[config.mk]
export PLATFORM = ihp-sg13g2
export DESIGN_NAME = m_mem_arbiter
export DESIGN_NICKNAME = d
export VERILOG_FILES = /design/src/rtl/m_mem_arbiter_pkg.sv /design/src/rtl/m_arb_sat_cnt.sv /design/src/rtl/m_mem_arbiter.sv
export SDC_FILE = /design/constraint.sdc
export NUM_CORES = 1
export LEC_CHECK = 0
export BUFFER_PORTS_ARGS = -buffer_cell sg13g2_buf_2
export CORE_MARGIN = 18
export CORE_UTILIZATION = 32
export DETAILED_ROUTE_END_ITERATION = 7
export PLACE_DENSITY_LB_ADDON = 0.2
export SYNTH_ARGS = -nofsm -noshare
export SYNTH_HDL_FRONTEND = slang
export SYNTH_HIERARCHICAL = 1
export SYNTH_SLANG_ARGS = --single-unit
[constraint.sdc]
create_clock -name w_clk -period 1.1 [get_ports w_clk]
set_input_delay 0.165 -clock w_clk [delete_from_list [all_inputs] [get_ports w_clk]]
set_output_delay 0.165 -clock w_clk [all_outputs]
set_load 0.03 [all_outputs]
[src/rtl/m_mem_arbiter_pkg.sv]
// Shared constants for the instruction/data memory arbiter: port identifiers
// and parameter defaults. Optional starvation guard is enabled by ARB_STARVE_GUARD_EN.
package m_mem_arbiter_pkg;

    typedef enum logic {
        ARB_PORT_I = 1'b0,
        ARB_PORT_D = 1'b1
    } arb_port_e;

    localparam int ARB_AW_DEF         = 11;
    localparam int ARB_DW_DEF         = 32;
    localparam int ARB_STARVE_MAX_DEF = 3;
    localparam int ARB_STALL_W        = 16;

    // Width needed to hold values 0..max_val, never less than one bit.
    function automatic int arb_cnt_width(input int max_val);
        return (max_val < 2) ? 1 : $clog2(max_val + 1);
    endfunction

endpackage

[src/rtl/m_arb_sat_cnt.sv]
// Saturating up-counter with synchronous clear; clear takes precedence over increment.
module m_arb_sat_cnt #(
    parameter int W   = 16,
    parameter int MAX = 65535
) (
    input  logic         clk_i,
    input  logic         rst_ni,
    input  logic         clr_i,
    input  logic         inc_i,
    output logic [W-1:0] cnt_o
);

    localparam logic [W-1:0] CNT_MAX = W'(MAX);

    logic [W-1:0] cnt_q;
    logic [W-1:0] cnt_d;

    always_comb begin
        cnt_d = cnt_q;
        if (clr_i) begin
            cnt_d = '0;
        end else if (inc_i && (cnt_q != CNT_MAX)) begin
            cnt_d = cnt_q + 1'b1;
        end
    end

    always_ff @(posedge clk_i) begin
        if (!rst_ni) begin
            cnt_q <= '0;
        end else begin
            cnt_q <= cnt_d;
        end
    end

    assign cnt_o = cnt_q;

endmodule

[src/rtl/m_mem_arbiter.sv]
// Two-port (fetch/data) arbiter in front of a single-ported synchronous memory.
// Data has priority; defining ARB_STARVE_GUARD_EN lets a starved fetch win after STARVE_MAX denials.
module m_mem_arbiter
    import m_mem_arbiter_pkg::*;
#(
    parameter int AW         = ARB_AW_DEF,
    parameter int DW         = ARB_DW_DEF,
    parameter int STARVE_MAX = ARB_STARVE_MAX_DEF
) (
    input  logic                   w_clk,
    input  logic                   w_rst_n,
    input  logic                   w_i_req,
    input  logic [AW-1:0]          w_i_addr,
    output logic                   w_i_gnt,
    output logic                   r_i_rvalid,
    output logic [DW-1:0]          w_i_rdata,
    input  logic                   w_d_req,
    input  logic                   w_d_we,
    input  logic [AW-1:0]          w_d_addr,
    input  logic [DW-1:0]          w_d_wdata,
    output logic                   w_d_gnt,
    output logic                   r_d_rvalid,
    output logic [DW-1:0]          w_d_rdata,
    output logic [AW-1:0]          w_m_addr,
    output logic                   w_m_we,
    output logic [DW-1:0]          w_m_din,
    input  logic [DW-1:0]          w_m_dout,
    output logic [ARB_STALL_W-1:0] r_stall_cnt
);

    logic      fetch_force;
    logic      fetch_denied;
    arb_port_e sel_port;
    logic      i_rvalid_q, i_rvalid_d;
    logic      d_rvalid_q, d_rvalid_d;

    assign fetch_denied = w_i_req && !w_i_gnt;

`ifdef ARB_STARVE_GUARD_EN
    localparam int SW = arb_cnt_width(STARVE_MAX);

    logic [SW-1:0] starve_cnt;

    m_arb_sat_cnt #(
        .W   (SW),
        .MAX (STARVE_MAX)
    ) u_starve_cnt (
        .clk_i  (w_clk),
        .rst_ni (w_rst_n),
        .clr_i  (!fetch_denied),
        .inc_i  (fetch_denied),
        .cnt_o  (starve_cnt)
    );

    assign fetch_force = w_i_req && (starve_cnt == SW'(STARVE_MAX));
`else
    assign fetch_force = 1'b0;
`endif

    // Grants are decided in the request cycle; reset masks both.
    always_comb begin
        w_i_gnt = 1'b0;
        w_d_gnt = 1'b0;
        if (w_rst_n) begin
            if (w_i_req && (fetch_force || !w_d_req)) begin
                w_i_gnt = 1'b1;
            end else if (w_d_req) begin
                w_d_gnt = 1'b1;
            end
        end
    end

    // With no grant the memory still sees the fetch address, keeping the mux idle-stable.
    assign sel_port = w_d_gnt ? ARB_PORT_D : ARB_PORT_I;
    assign w_m_addr = (sel_port == ARB_PORT_D) ? w_d_addr : w_i_addr;
    assign w_m_we   = w_d_gnt && w_d_we;
    assign w_m_din  = w_d_wdata;

    assign i_rvalid_d = w_i_gnt;
    assign d_rvalid_d = w_d_gnt && !w_d_we;

    always_ff @(posedge w_clk) begin
        if (!w_rst_n) begin
            i_rvalid_q <= 1'b0;
            d_rvalid_q <= 1'b0;
        end else begin
            i_rvalid_q <= i_rvalid_d;
            d_rvalid_q <= d_rvalid_d;
        end
    end

    assign r_i_rvalid = i_rvalid_q;
    assign r_d_rvalid = d_rvalid_q;
    assign w_i_rdata  = w_m_dout;
    assign w_d_rdata  = w_m_dout;

    m_arb_sat_cnt #(
        .W   (ARB_STALL_W),
        .MAX ((1 << ARB_STALL_W) - 1)
    ) u_stall_cnt (
        .clk_i  (w_clk),
        .rst_ni (w_rst_n),
        .clr_i  (1'b0),
        .inc_i  (fetch_denied),
        .cnt_o  (r_stall_cnt)
    );

endmodule

==> results.md, run 1 <==
* Share of cells above drive strength 1 at 0.387
* Max-fanout violation count at 0
* Pwr Total at around 1400 uW
* Placer Congestion at 0.458
* Initial antenna violation count at 0
* Pint at between 1000 and 1500 uW
* Critical path class: reg -> reg
* Clk pwr share at 0.245
* DIE AREA at 16,500 sq um
* Unrepaired setup endpoints after global routing: yes
* Gate power share at 0.121
* Crit-path max cell delay at between 0.15 and 0.2 ns
* FF-to-FF Start: u_stall_cnt/cnt_o[5]
* Hold Path End: r_d_rvalid
* CP max stage cell: dfrbpq_2
* Residual DRC at 0
* Synth cell types at 27
* Synth-to-layout area growth at 12.3%
* Sw Share at 0.179
* Vias per inst at 5.03
* Nets@finish at 328
* Overflow after GRT at 0
* Rows at 24
* Worst EP required at 1.16 ns
* Root Buffer: buf_4
* Top cell type's share of synthesized area at 0.323
* WHS at 0.0871 ns
* Syn Inst Count at 215
* Layout fillers at 568
* Pin count of the biggest net entering global routing at 9
* # diodes at 0
* TritonCTS clock tree: done
* Crit-path cells: nand4_1 -> buf_2 -> nor4_2 -> buf_2 -> nor3_2 -> buf_1 -> nor3_2
* Depth of the worst register-to-register path at 7
* Number of global-route vias before repair at 1,183
* Worst Path Arrival at about 1.1 ns
* Worst reg2reg setup slack at 0.08 ns
* Half-perimeter wire length after placement at 4310 microns
* Routed wire length at 5220 microns
* Syn Area/Cell at 12.7 sq um
* CP max FO at 3
* Post-DRT Antenna Nets at 0
* Count leader, synth: buf_1
* Worst Max-Slew Pin Slew at 0.175 ns
* Max-cap violations at 0
* Flops & latches, synth at 18
* Final setup viols at 0
* Skew-Pair Late Insertion Delay at 0.19 ns
* Hold path depth at 2
* Initial DRC Count at between 80 and 90
* Most common library cells after synthesis: buf_1, dfrbpq_1, a21oi_1
* Synth area leaders: dfrbpq_1, buf_1, mux2_1, a21oi_1, nand3_1
* Synth area leader: dfrbpq_1
* Critical Path End Type: flip-flop
* Routed len/inst at 21.9 microns
* Fin crit share at 0.929
* All-Layer GR Usage at 0.0433
* Leakage at 0.339 uW
* Area of the multi-input gates at 1050 sq um
* Sequential cell area fraction in the yosys report at 0.323
* Via count at 1,198
* Net switching power at 252 uW
* Max-slew violations at 0
* Warnings, synthesis at 4
* H-tree depth at 2
* DP Cell Count at ~220
* Power Density at 459 nW/um^2
* Tightest Hold Check Type: in -> reg
* Register Area at 894 sq um
* Ys flop type: dfrbpq_1
* Slew headroom at 0.930
* Core area at 8320 sq um
* CTS Buf Count at 5
* Fmax at 0.979 GHz
* First-pass GRT wire length at ~7600 microns
* Worst reg2reg endpoint: u_stall_cnt/cnt_o[3]
* Die span in y at 128 microns
* Startpoint types: flip-flop
* Layout Cells excl Fill at approximately 240
* Total Neg Setup Slack at 0 ns
* Status: completed
* Clock Path Buffers at 2
* Peak VDD IR at 0.00375 V
* Worst-path clk slew at 0.04 ns
* Pre-antenna DRT Iters at 4
* Initial Util at 0.328
* Chip width at 128 microns
* Port Buffers at just under 60
* Worst Skew at 0.00312 ns
* Final min period at 1.02 ns
* Worst Hold Launch: w_d_we
* Flop pwr share at 0.633
* Tap cells at 0
* Clk sink count at 18
* Fin. Hold Viols at 0
* IO Pins at between 200 and 250
* Synthesized cell area at 2730 sq um
[timing repair]
action | CTS | global route
resized for setup | 2 | 5
gates cloned | 0 | 0
hold buffers | 0 | 0
endpoints found under the setup margin | 2 | 13
pin swaps | 2 | 5
setup buffers | 2 | 7
[how the worst max path moves through the flow]
| stage | start | end | depth (start not counted) | slack, ns |
|---|---|---|---|---|
| after floorplan | u_stall_cnt/cnt_o[4] | u_stall_cnt/cnt_o[10] | 4 | -0.02 |
| after global placement | w_rst_n | u_stall_cnt/cnt_o[12] | 7 | -0.06 |
| after detailed placement | w_rst_n | u_stall_cnt/cnt_o[12] | 7 | -0.07 |
| after CTS | u_stall_cnt/cnt_o[5] | u_stall_cnt/cnt_o[3] | 7 | 0.02 |
| after global routing | u_stall_cnt/cnt_o[8] | u_stall_cnt/cnt_o[12] | 5 | -0.03 |
| final | u_stall_cnt/cnt_o[5] | u_stall_cnt/cnt_o[3] | 7 | 0.08 |
[logic make-up (layout without fill, tap and decap cells)]
family | after synthesis | count (layout) | synth area share
buffers and inverters | 102 | 108 | 0.291
and+or+nand+nor | 59 | 59 | 0.214
DFF | 18 | 18 | 0.323
AOI/OAI and AO/OA | 17 | 17 | 0.0565
muxes | 15 | 15 | 0.102
other | 3 | 20 | 0.00798
xor gates and xnor gates | 1 | 1 | 0.00532
[registers in the layout (all words and copies together), names as in the netlist]
signal and cells:
r_d_rvalid 1, r_i_rvalid 1, u_stall_cnt/cnt_o 16
[area by class of cell]
type | instances | share of cell area
Clock buffer | 6 | 0.0261
Multi-Input combinational cell | 92 | 0.342
Timing Repair Buffer | 99 | 0.287
Sequential cell | 18 | 0.292
Inverter | 1 | 0.00178
Clock inverter | 2 | 0.00355
Tie cell | 20 | 0.0474
[per-stage QoR]
step / instance area [sq um] / util / setup slack (ns)
6_report: 3060 / 0.368 / 0.0786
2_1_floorplan: 2870 / - / -0.0181
5_1_grt: 3060 / 0.368 / -0.0290
4_1_cts: 2980 / 0.358 / 0.0174
3_3_place_gp: 2870 / 0.345 / -0.0649
3_5_place_dp: 2870 / 0.345 / -0.0701
[routing by layer]
layer	vias to the layer above	GRT usage	wire, microns
Metal5	-	0	0
Metal4	0	0.00205	72
Metal3	27	0.0607	1920
Metal2	517	0.118	3220
Metal1	654	-	-
[layout by cell type (no fill, tap or decap), drive strengths merged]
cell,synthesis,layout
inv,1,3
xnor2,1,1
nand2,4,4
tielo,1,2
mux2,15,15
nor2,9,9
nor2b,4,4
nand3,11,11
tiehi,2,18
a21oi,13,13
nand2b,3,3
or3,3,3
o21ai,4,4
buf,101,105
and4,1,1
and2,10,10
nor3,6,6
dfrbpq,18,18
nand4,3,3
and3,2,2
nor4,3,3
[critical path, delay by kind of cell (launching register included)]
| kind | cells | cell delay [ns] |
|---|---|---|
| simple gates | 4 | 0.37 |
| buf+inv | 3 | 0.34 |
| flops | 1 | 0.19 |
[power by group through the flow]
stage          clock network, uW  registers, uW  logic (uW)
2_1_floorplan                  0            907         342
3_3_place_gp                   0            903         171
3_5_place_dp                   0            903         171
4_1_cts                      364            891         172
5_1_grt                      391            891         183
6_report                     346            892         171
No activity file was read; power rests on OpenSTA's default activity.
==> run 2: changes to the inputs <==
PLACE_DENSITY = 0.9   (was not set)
PLACE_DENSITY_LB_ADDON = not set   (was 0.2)
==> results.md, run 2 (same netlist as run 1, synthesis figures left out) <==
* Status: completed
* Final setup viols at 0 (unchanged)
* Routed len/inst at 24.9 microns (+13%)
* Core area at 8320 sq um (unchanged)
* Number of global-route vias before repair at 1,178 (-0.42%)
* DP Cell Count at 214 (-3.2%)
* Commonest non-fill, non-tap cell in the layout: buf_2
* Overflow after GRT at 0 (unchanged)
* Max-slew violations at 0 (unchanged)
* FF-to-FF Start: u_stall_cnt/cnt_o[13]
* Final core utilization at 0.359 (-0.00916)
* Crit path from: u_stall_cnt/cnt_o[13]
* Initial antenna violation count at 0 (unchanged)
* Worst reg2reg setup slack at 0.04 ns (-0.04 ns)
* Vias per inst at 5.69 (+13%)
* TritonCTS clock tree: done
* Pin count of the biggest net entering global routing at 9 (unchanged)
* Layout Cells excl Fill at 231 (-2.9%)
* CTS Buf Count at 5 (unchanged)
* Initial Util at 0.328 (unchanged)
* Worst Skew at 0.00760 ns (+0.00449 ns)
* Fin. Hold Viols at 0 (unchanged)
* Synth-to-layout area growth at 9.51%
* # diodes at 0 (unchanged)
* Final min period at 1.06 ns (+0.0393 ns)
* DIE AREA at 16,500 sq um (unchanged)
* Critical Path End Type: flip-flop
* Post-DRT Antenna Nets at 0 (unchanged)
* Commonest cells after routing, fill and taps aside: buf_2, buf_1, tiehi
* Worst Max-Slew Pin Slew at 0.177 ns (+0.00185 ns)
* Clk sink count at 18 (unchanged)
* Share of cells above drive strength 1 at 0.403 (+0.0160)
* Initial DRC Count at 79 (-8.1%)
* All-Layer GR Usage at 0.0451 (+0.00177)
* Root Buffer: buf_4
* CP max FO at 6 (+3)
* Worst EP required at 1.16 ns (about the same)
* Power Density at 472 nW/um^2 (+2.7%)
* Residual DRC at 0 (unchanged)
* Routed wire length at 5740 microns (+10%)
* Die span in y at 128 microns (unchanged)
* Half-perimeter wire length after placement at 4700 microns (+9.2%)
* Startpoint types: flip-flop
* Placer Congestion at 0.463 (+1.1%)
* Peak VDD IR at 0.00280 V (-25%)
* Port Buffers at 58 (unchanged)
* Depth of the worst register-to-register path at 5 (-2)
* Unrepaired setup endpoints after global routing: yes
* WHS at 0.0875 ns (+0.000341 ns)
* Slew headroom at 0.929 (about the same)
* Chip width at 128 microns (unchanged)
* Tightest Hold Check Type: in -> reg
* Clock Path Buffers at 2 (unchanged)
* Via count at 1,314 (+9.7%)
* Max reg flops at 16 (unchanged)
* Skew-Pair Late Insertion Delay at 0.20 ns (about the same)
* Tap cells at 0 (unchanged)
* Pre-antenna DRT Iters at 4 (unchanged)
* Worst-path clk slew at 0.04 ns (about the same)
* IO Pins at 219 (unchanged)
* Leakage at 0.349 uW (+3.1%)
* Worst Path Arrival at 1.12 ns (+0.04 ns)
* Max-fanout violation count at 0 (unchanged)
* First-pass GRT wire length at 7930 microns (+4.4%)
* H-tree depth at 2 (unchanged)
* Rows at 24 (unchanged)
* Nets@finish at 321 (-2.1%)
* Critical path class: reg -> reg
* Max-cap violations at 0 (unchanged)
* Fin crit share at 0.964 (+0.0358)
* Worst reg2reg endpoint: u_stall_cnt/cnt_o[1]
* Fmax at 0.943 GHz (-3.7%)
* Worst setup path endpoint: u_stall_cnt/cnt_o[1]
run 2: how the worst min path moves through the flow:
stage                start         end  cells past startpoint
global placement    w_d_we  r_d_rvalid                      2
CTS                 w_d_we  r_d_rvalid                      2
global route        w_d_we  r_d_rvalid                      2
finish              w_d_we  r_d_rvalid                      2
floorplan           w_d_we  r_d_rvalid                      1
detailed placement  w_d_we  r_d_rvalid                      2
run 2: final cells by class:
type / instances / area, sq um
fill: 535 / 5330
sequential: 18 / 896
clock inverter: 2 / 10.9
timing repair buffer: 92 / 791
multi-input combinational: 92 / 1060
clock buffer: 6 / 79.8
tie: 20 / 145
inverter: 1 / 5.44
run 2: what timing repair did:
action                                  CTS  global route
endpoints found under the setup margin    1            16
setup buffers                             2             7
gates resized for setup                   0             8
hold buffers                              0             0
cloned                                    0             0
pin swaps                                 1             8
run 2: where the power goes:
group | internal, uW | switching [uW]
Clock | 183 | 165
Combinational | 79.3 | 90.4
Sequential | 890 | 1.83
run 2: worst max-delay path, cell delays in order, from the launching register on:
cell and delay, ns:
dfrbpq_2 0.21, nand3_1 0.16, nor4_2 0.22, buf_2 0.15
a21oi_1 0.08, nor3_1 0.11
run 2: stage by stage:
| stage | setup WS (ns) | instance area (sq um) | power, uW | TNS [ns] |
|---|---|---|---|---|
| finish | 0.0392 | 2990 | 1410 | 0 |
| global route | -0.0529 | 2990 | 1470 | -0.213 |
| CTS | 0.00577 | 2900 | 1410 | 0 |
| detailed placement | -0.0803 | 2800 | 1070 | -0.420 |
| global placement | -0.0261 | 2800 | 1070 | -0.0611 |
| floorplan | -0.0181 | 2870 | 1250 | -0.0181 |
run 2: metal layers:
metal | vias up | wire length (microns) | track usage
Metal5 | - | 0 | 0
Metal4 | 0 | 423 | 0.00439
Metal3 | 97 | 2230 | 0.0580
Metal2 | 579 | 3090 | 0.127
Metal1 | 638 | - | -
==> run 3: changes to the inputs <==
--- a/config.mk
+++ b/config.mk
@@ -9,5 +9,5 @@
 export CORE_MARGIN = 18
-export CORE_UTILIZATION = 32
+export CORE_UTILIZATION = 35
 export DETAILED_ROUTE_END_ITERATION = 7
-export PLACE_DENSITY = 0.9
+export PLACE_DENSITY = 0.93
 export SYNTH_ARGS = -nofsm -noshare
==> constraint.sdc (replaced) <==
create_clock -name w_clk -period 1.2 [get_ports w_clk]
set_input_delay 0 -clock w_clk [delete_from_list [all_inputs] [get_ports w_clk]]
set_output_delay 0 -clock w_clk [all_outputs]
set_load 0.03 [all_outputs]
==> results.md, run 3 (same netlist as run 1, synthesis figures left out) <==
* Status: completed
* Hold Path End: w_m_din[24]
* Commonest non-fill, non-tap cell in the layout: buf_2
* Routed wire length at 5840 microns (+1.7%)
* CP max FO at 6 (unchanged)
* Residual DRC at 0 (unchanged)
* Worst reg2reg setup slack at 0.06 ns (+0.02 ns)
* Share of cells above drive strength 1 at 0.374 (-0.0282)
* Routed len/inst at 27.7 microns (+11%)
* Initial antenna violation count at 0 (unchanged)
* Worst setup margin at 0.0571 ns (+0.0178 ns)
* Number of global-route vias before repair at 1,164 (-1.2%)
* Pre-antenna DRT Iters at 4 (unchanged)
* Skew-Pair Late Insertion Delay at 0.19 ns (about the same)
* Chip width at 124 microns (-3.2%)
* Overflow after GRT at 0 (unchanged)
* Via count at 1,181 (-10%)
* Unrepaired setup endpoints after global routing: no
* Post-DRT Antenna Nets at 0 (unchanged)
* Final setup viols at 0 (unchanged)
* Final min period at 1.14 ns (+0.0822 ns)
* Peak VDD IR at 0.00200 V (-29%)
* Worst Skew at 0.00453 ns (-0.00308 ns)
* H-tree depth at 2 (unchanged)
* All-Layer GR Usage at 0.0506 (+0.00549)
* Max-cap violations at 0 (unchanged)
* Vias per inst at 5.60 (-1.6%)
* DIE AREA at 15,500 sq um (-6.2%)
* Root Buffer: buf_4
* Worst Max-Slew Pin Slew at 0.347 ns (+0.170 ns)
* Port Buffers at 58 (unchanged)
* Half-perimeter wire length after placement at 4880 microns (+3.9%)
* Hold path depth at 0 (-2)
* Pwr Total at 1280 uW (-9.6%)
* Worst-path clk slew at 0.04 ns (about the same)
* TritonCTS clock tree: done
* Synth-to-layout area growth at 3.32%
* Pre-CTS setup slack at 0.00782 ns (+0.0881 ns)
* Core area at 7640 sq um (-8.2%)
* Critical path class: reg -> reg
* Worst EP required at 1.28 ns (+0.12 ns)
* Placer Congestion at 0.486 (+4.9%)
* Tightest Hold Check Type: in -> out
* IO Pins at 219 (unchanged)
* Slew headroom at 0.861 (-0.0679)
* Worst reg2reg endpoint: u_stall_cnt/cnt_o[11]
* Startpoint types: flip-flop
* Leakage at 0.314 uW (-10%)
* Total Neg Setup Slack at 0 ns (unchanged)
* Fin. Hold Viols at 0 (unchanged)
* Rows at 23 (-4.2%)
* Die span in y at 124 microns (-3.2%)
* Fmax at 0.875 GHz (-7.2%)
* Depth of the worst register-to-register path at 6 (+1)
* Pin count of the biggest net entering global routing at 9 (unchanged)
* Clk sink count at 18 (unchanged)
* Power Density at 452 nW/um^2 (-4.1%)
* Initial Util at 0.357 (+0.0292)
* WHS at 0.0000242 ns (-0.0874 ns)
* Max reg flops at 16 (unchanged)
* # diodes at 0 (unchanged)
* Worst Hold Launch: w_d_wdata[24]
* Clock Path Buffers at 2 (unchanged)
* Commonest cells after routing, fill and taps aside: buf_2, tiehi, dfrbpq_1
* Fin crit share at 0.952 (-0.0119)
* Max-slew violations at 0 (unchanged)
* Initial DRC Count at 69 (-13%)
* FF-to-FF Start: u_stall_cnt/cnt_o[8]
* Tap cells at 0 (unchanged)
* Layout fillers at 506 (-5.4%)
* CTS Buf Count at 5 (unchanged)
* Worst Path Arrival at 1.22 ns (+0.10 ns)
* Critical Path End Type: flip-flop
* First-pass GRT wire length at 8430 microns (+6.3%)
* Nets@finish at 302 (-5.9%)
* Max-fanout violation count at 0 (unchanged)
-- run 3: cell count changes in the layout (fill, tap and decap cells not counted), sizes merged --
| cell | before | now |
|---|---|---|
| dlygate4sd3 | 0 | 2 |
| buf | 98 | 76 |
-- run 3: what timing repair did --
| item | 4_1_cts | 5_1_grt |
|---|---|---|
| pin swaps | 1 | 2 |
| setup buffers | 0 | 3 |
| gates resized for setup | 0 | 5 |
| endpoints found under the hold margin | 2 | 0 |
| hold buffers | 2 | 0 |
| setup endpoints to repair | 1 | 12 |
-- run 3: layout make-up --
cell class                      instances  area [sq um]  share of cell area
Tie cell                               20           145              0.0515
Sequential cell                        18           887               0.315
Clock inverter                          2          10.9             0.00386
Clock buffer                            5          72.6              0.0257
Multi-Input combinational cell         92          1030               0.366
Inverter                                1          5.44             0.00193
Timing Repair Buffer                   73           666               0.236
-- run 3: critical path, cell delays in order, from the launching register on --
cell and delay (ns):
dfrbpq_1 0.23, nand3_1 0.17, buf_1 0.13, or3_1 0.21
buf_1 0.13, a21oi_1 0.08, nand2b_1 0.07
-- run 3: stage by stage --
stage                      util  cell area, sq um  cells
final                     0.369              2820    211
after global routing      0.369              2820    211
after CTS                 0.365              2790    208
after detailed placement  0.349              2670    199
after global placement    0.349              2670    199
after floorplan               -              2860    232
-- run 3: worst max-delay path by stage --
stage	startpoint	end	slack [ns]
finish	u_stall_cnt/cnt_o[8]	u_stall_cnt/cnt_o[11]	0.06
global route	u_stall_cnt/cnt_o[9]	u_stall_cnt/cnt_o[11]	0.004
CTS	u_stall_cnt/cnt_o[9]	u_stall_cnt/cnt_o[1]	0.0003
detailed placement	u_stall_cnt/cnt_o[9]	u_stall_cnt/cnt_o[1]	0.008
global placement	u_stall_cnt/cnt_o[9]	u_stall_cnt/cnt_o[1]	0.11
floorplan	u_stall_cnt/cnt_o[7]	u_stall_cnt/cnt_o[10]	0.01
-- run 3: per-layer routing --
layer	GRT usage	wire length (microns)	vias to the layer above
Metal1	-	-	599
Metal2	0.155	3830	545
Metal5	0	0	-
Metal3	0.0583	1890	37
Metal4	0.00214	117	0
-- run 3: power by group --
part	total, uW	internal (uW)	switching, uW
Sequential	817	816	1.59
Combinational	154	71.8	82.4
Clock	304	158	145
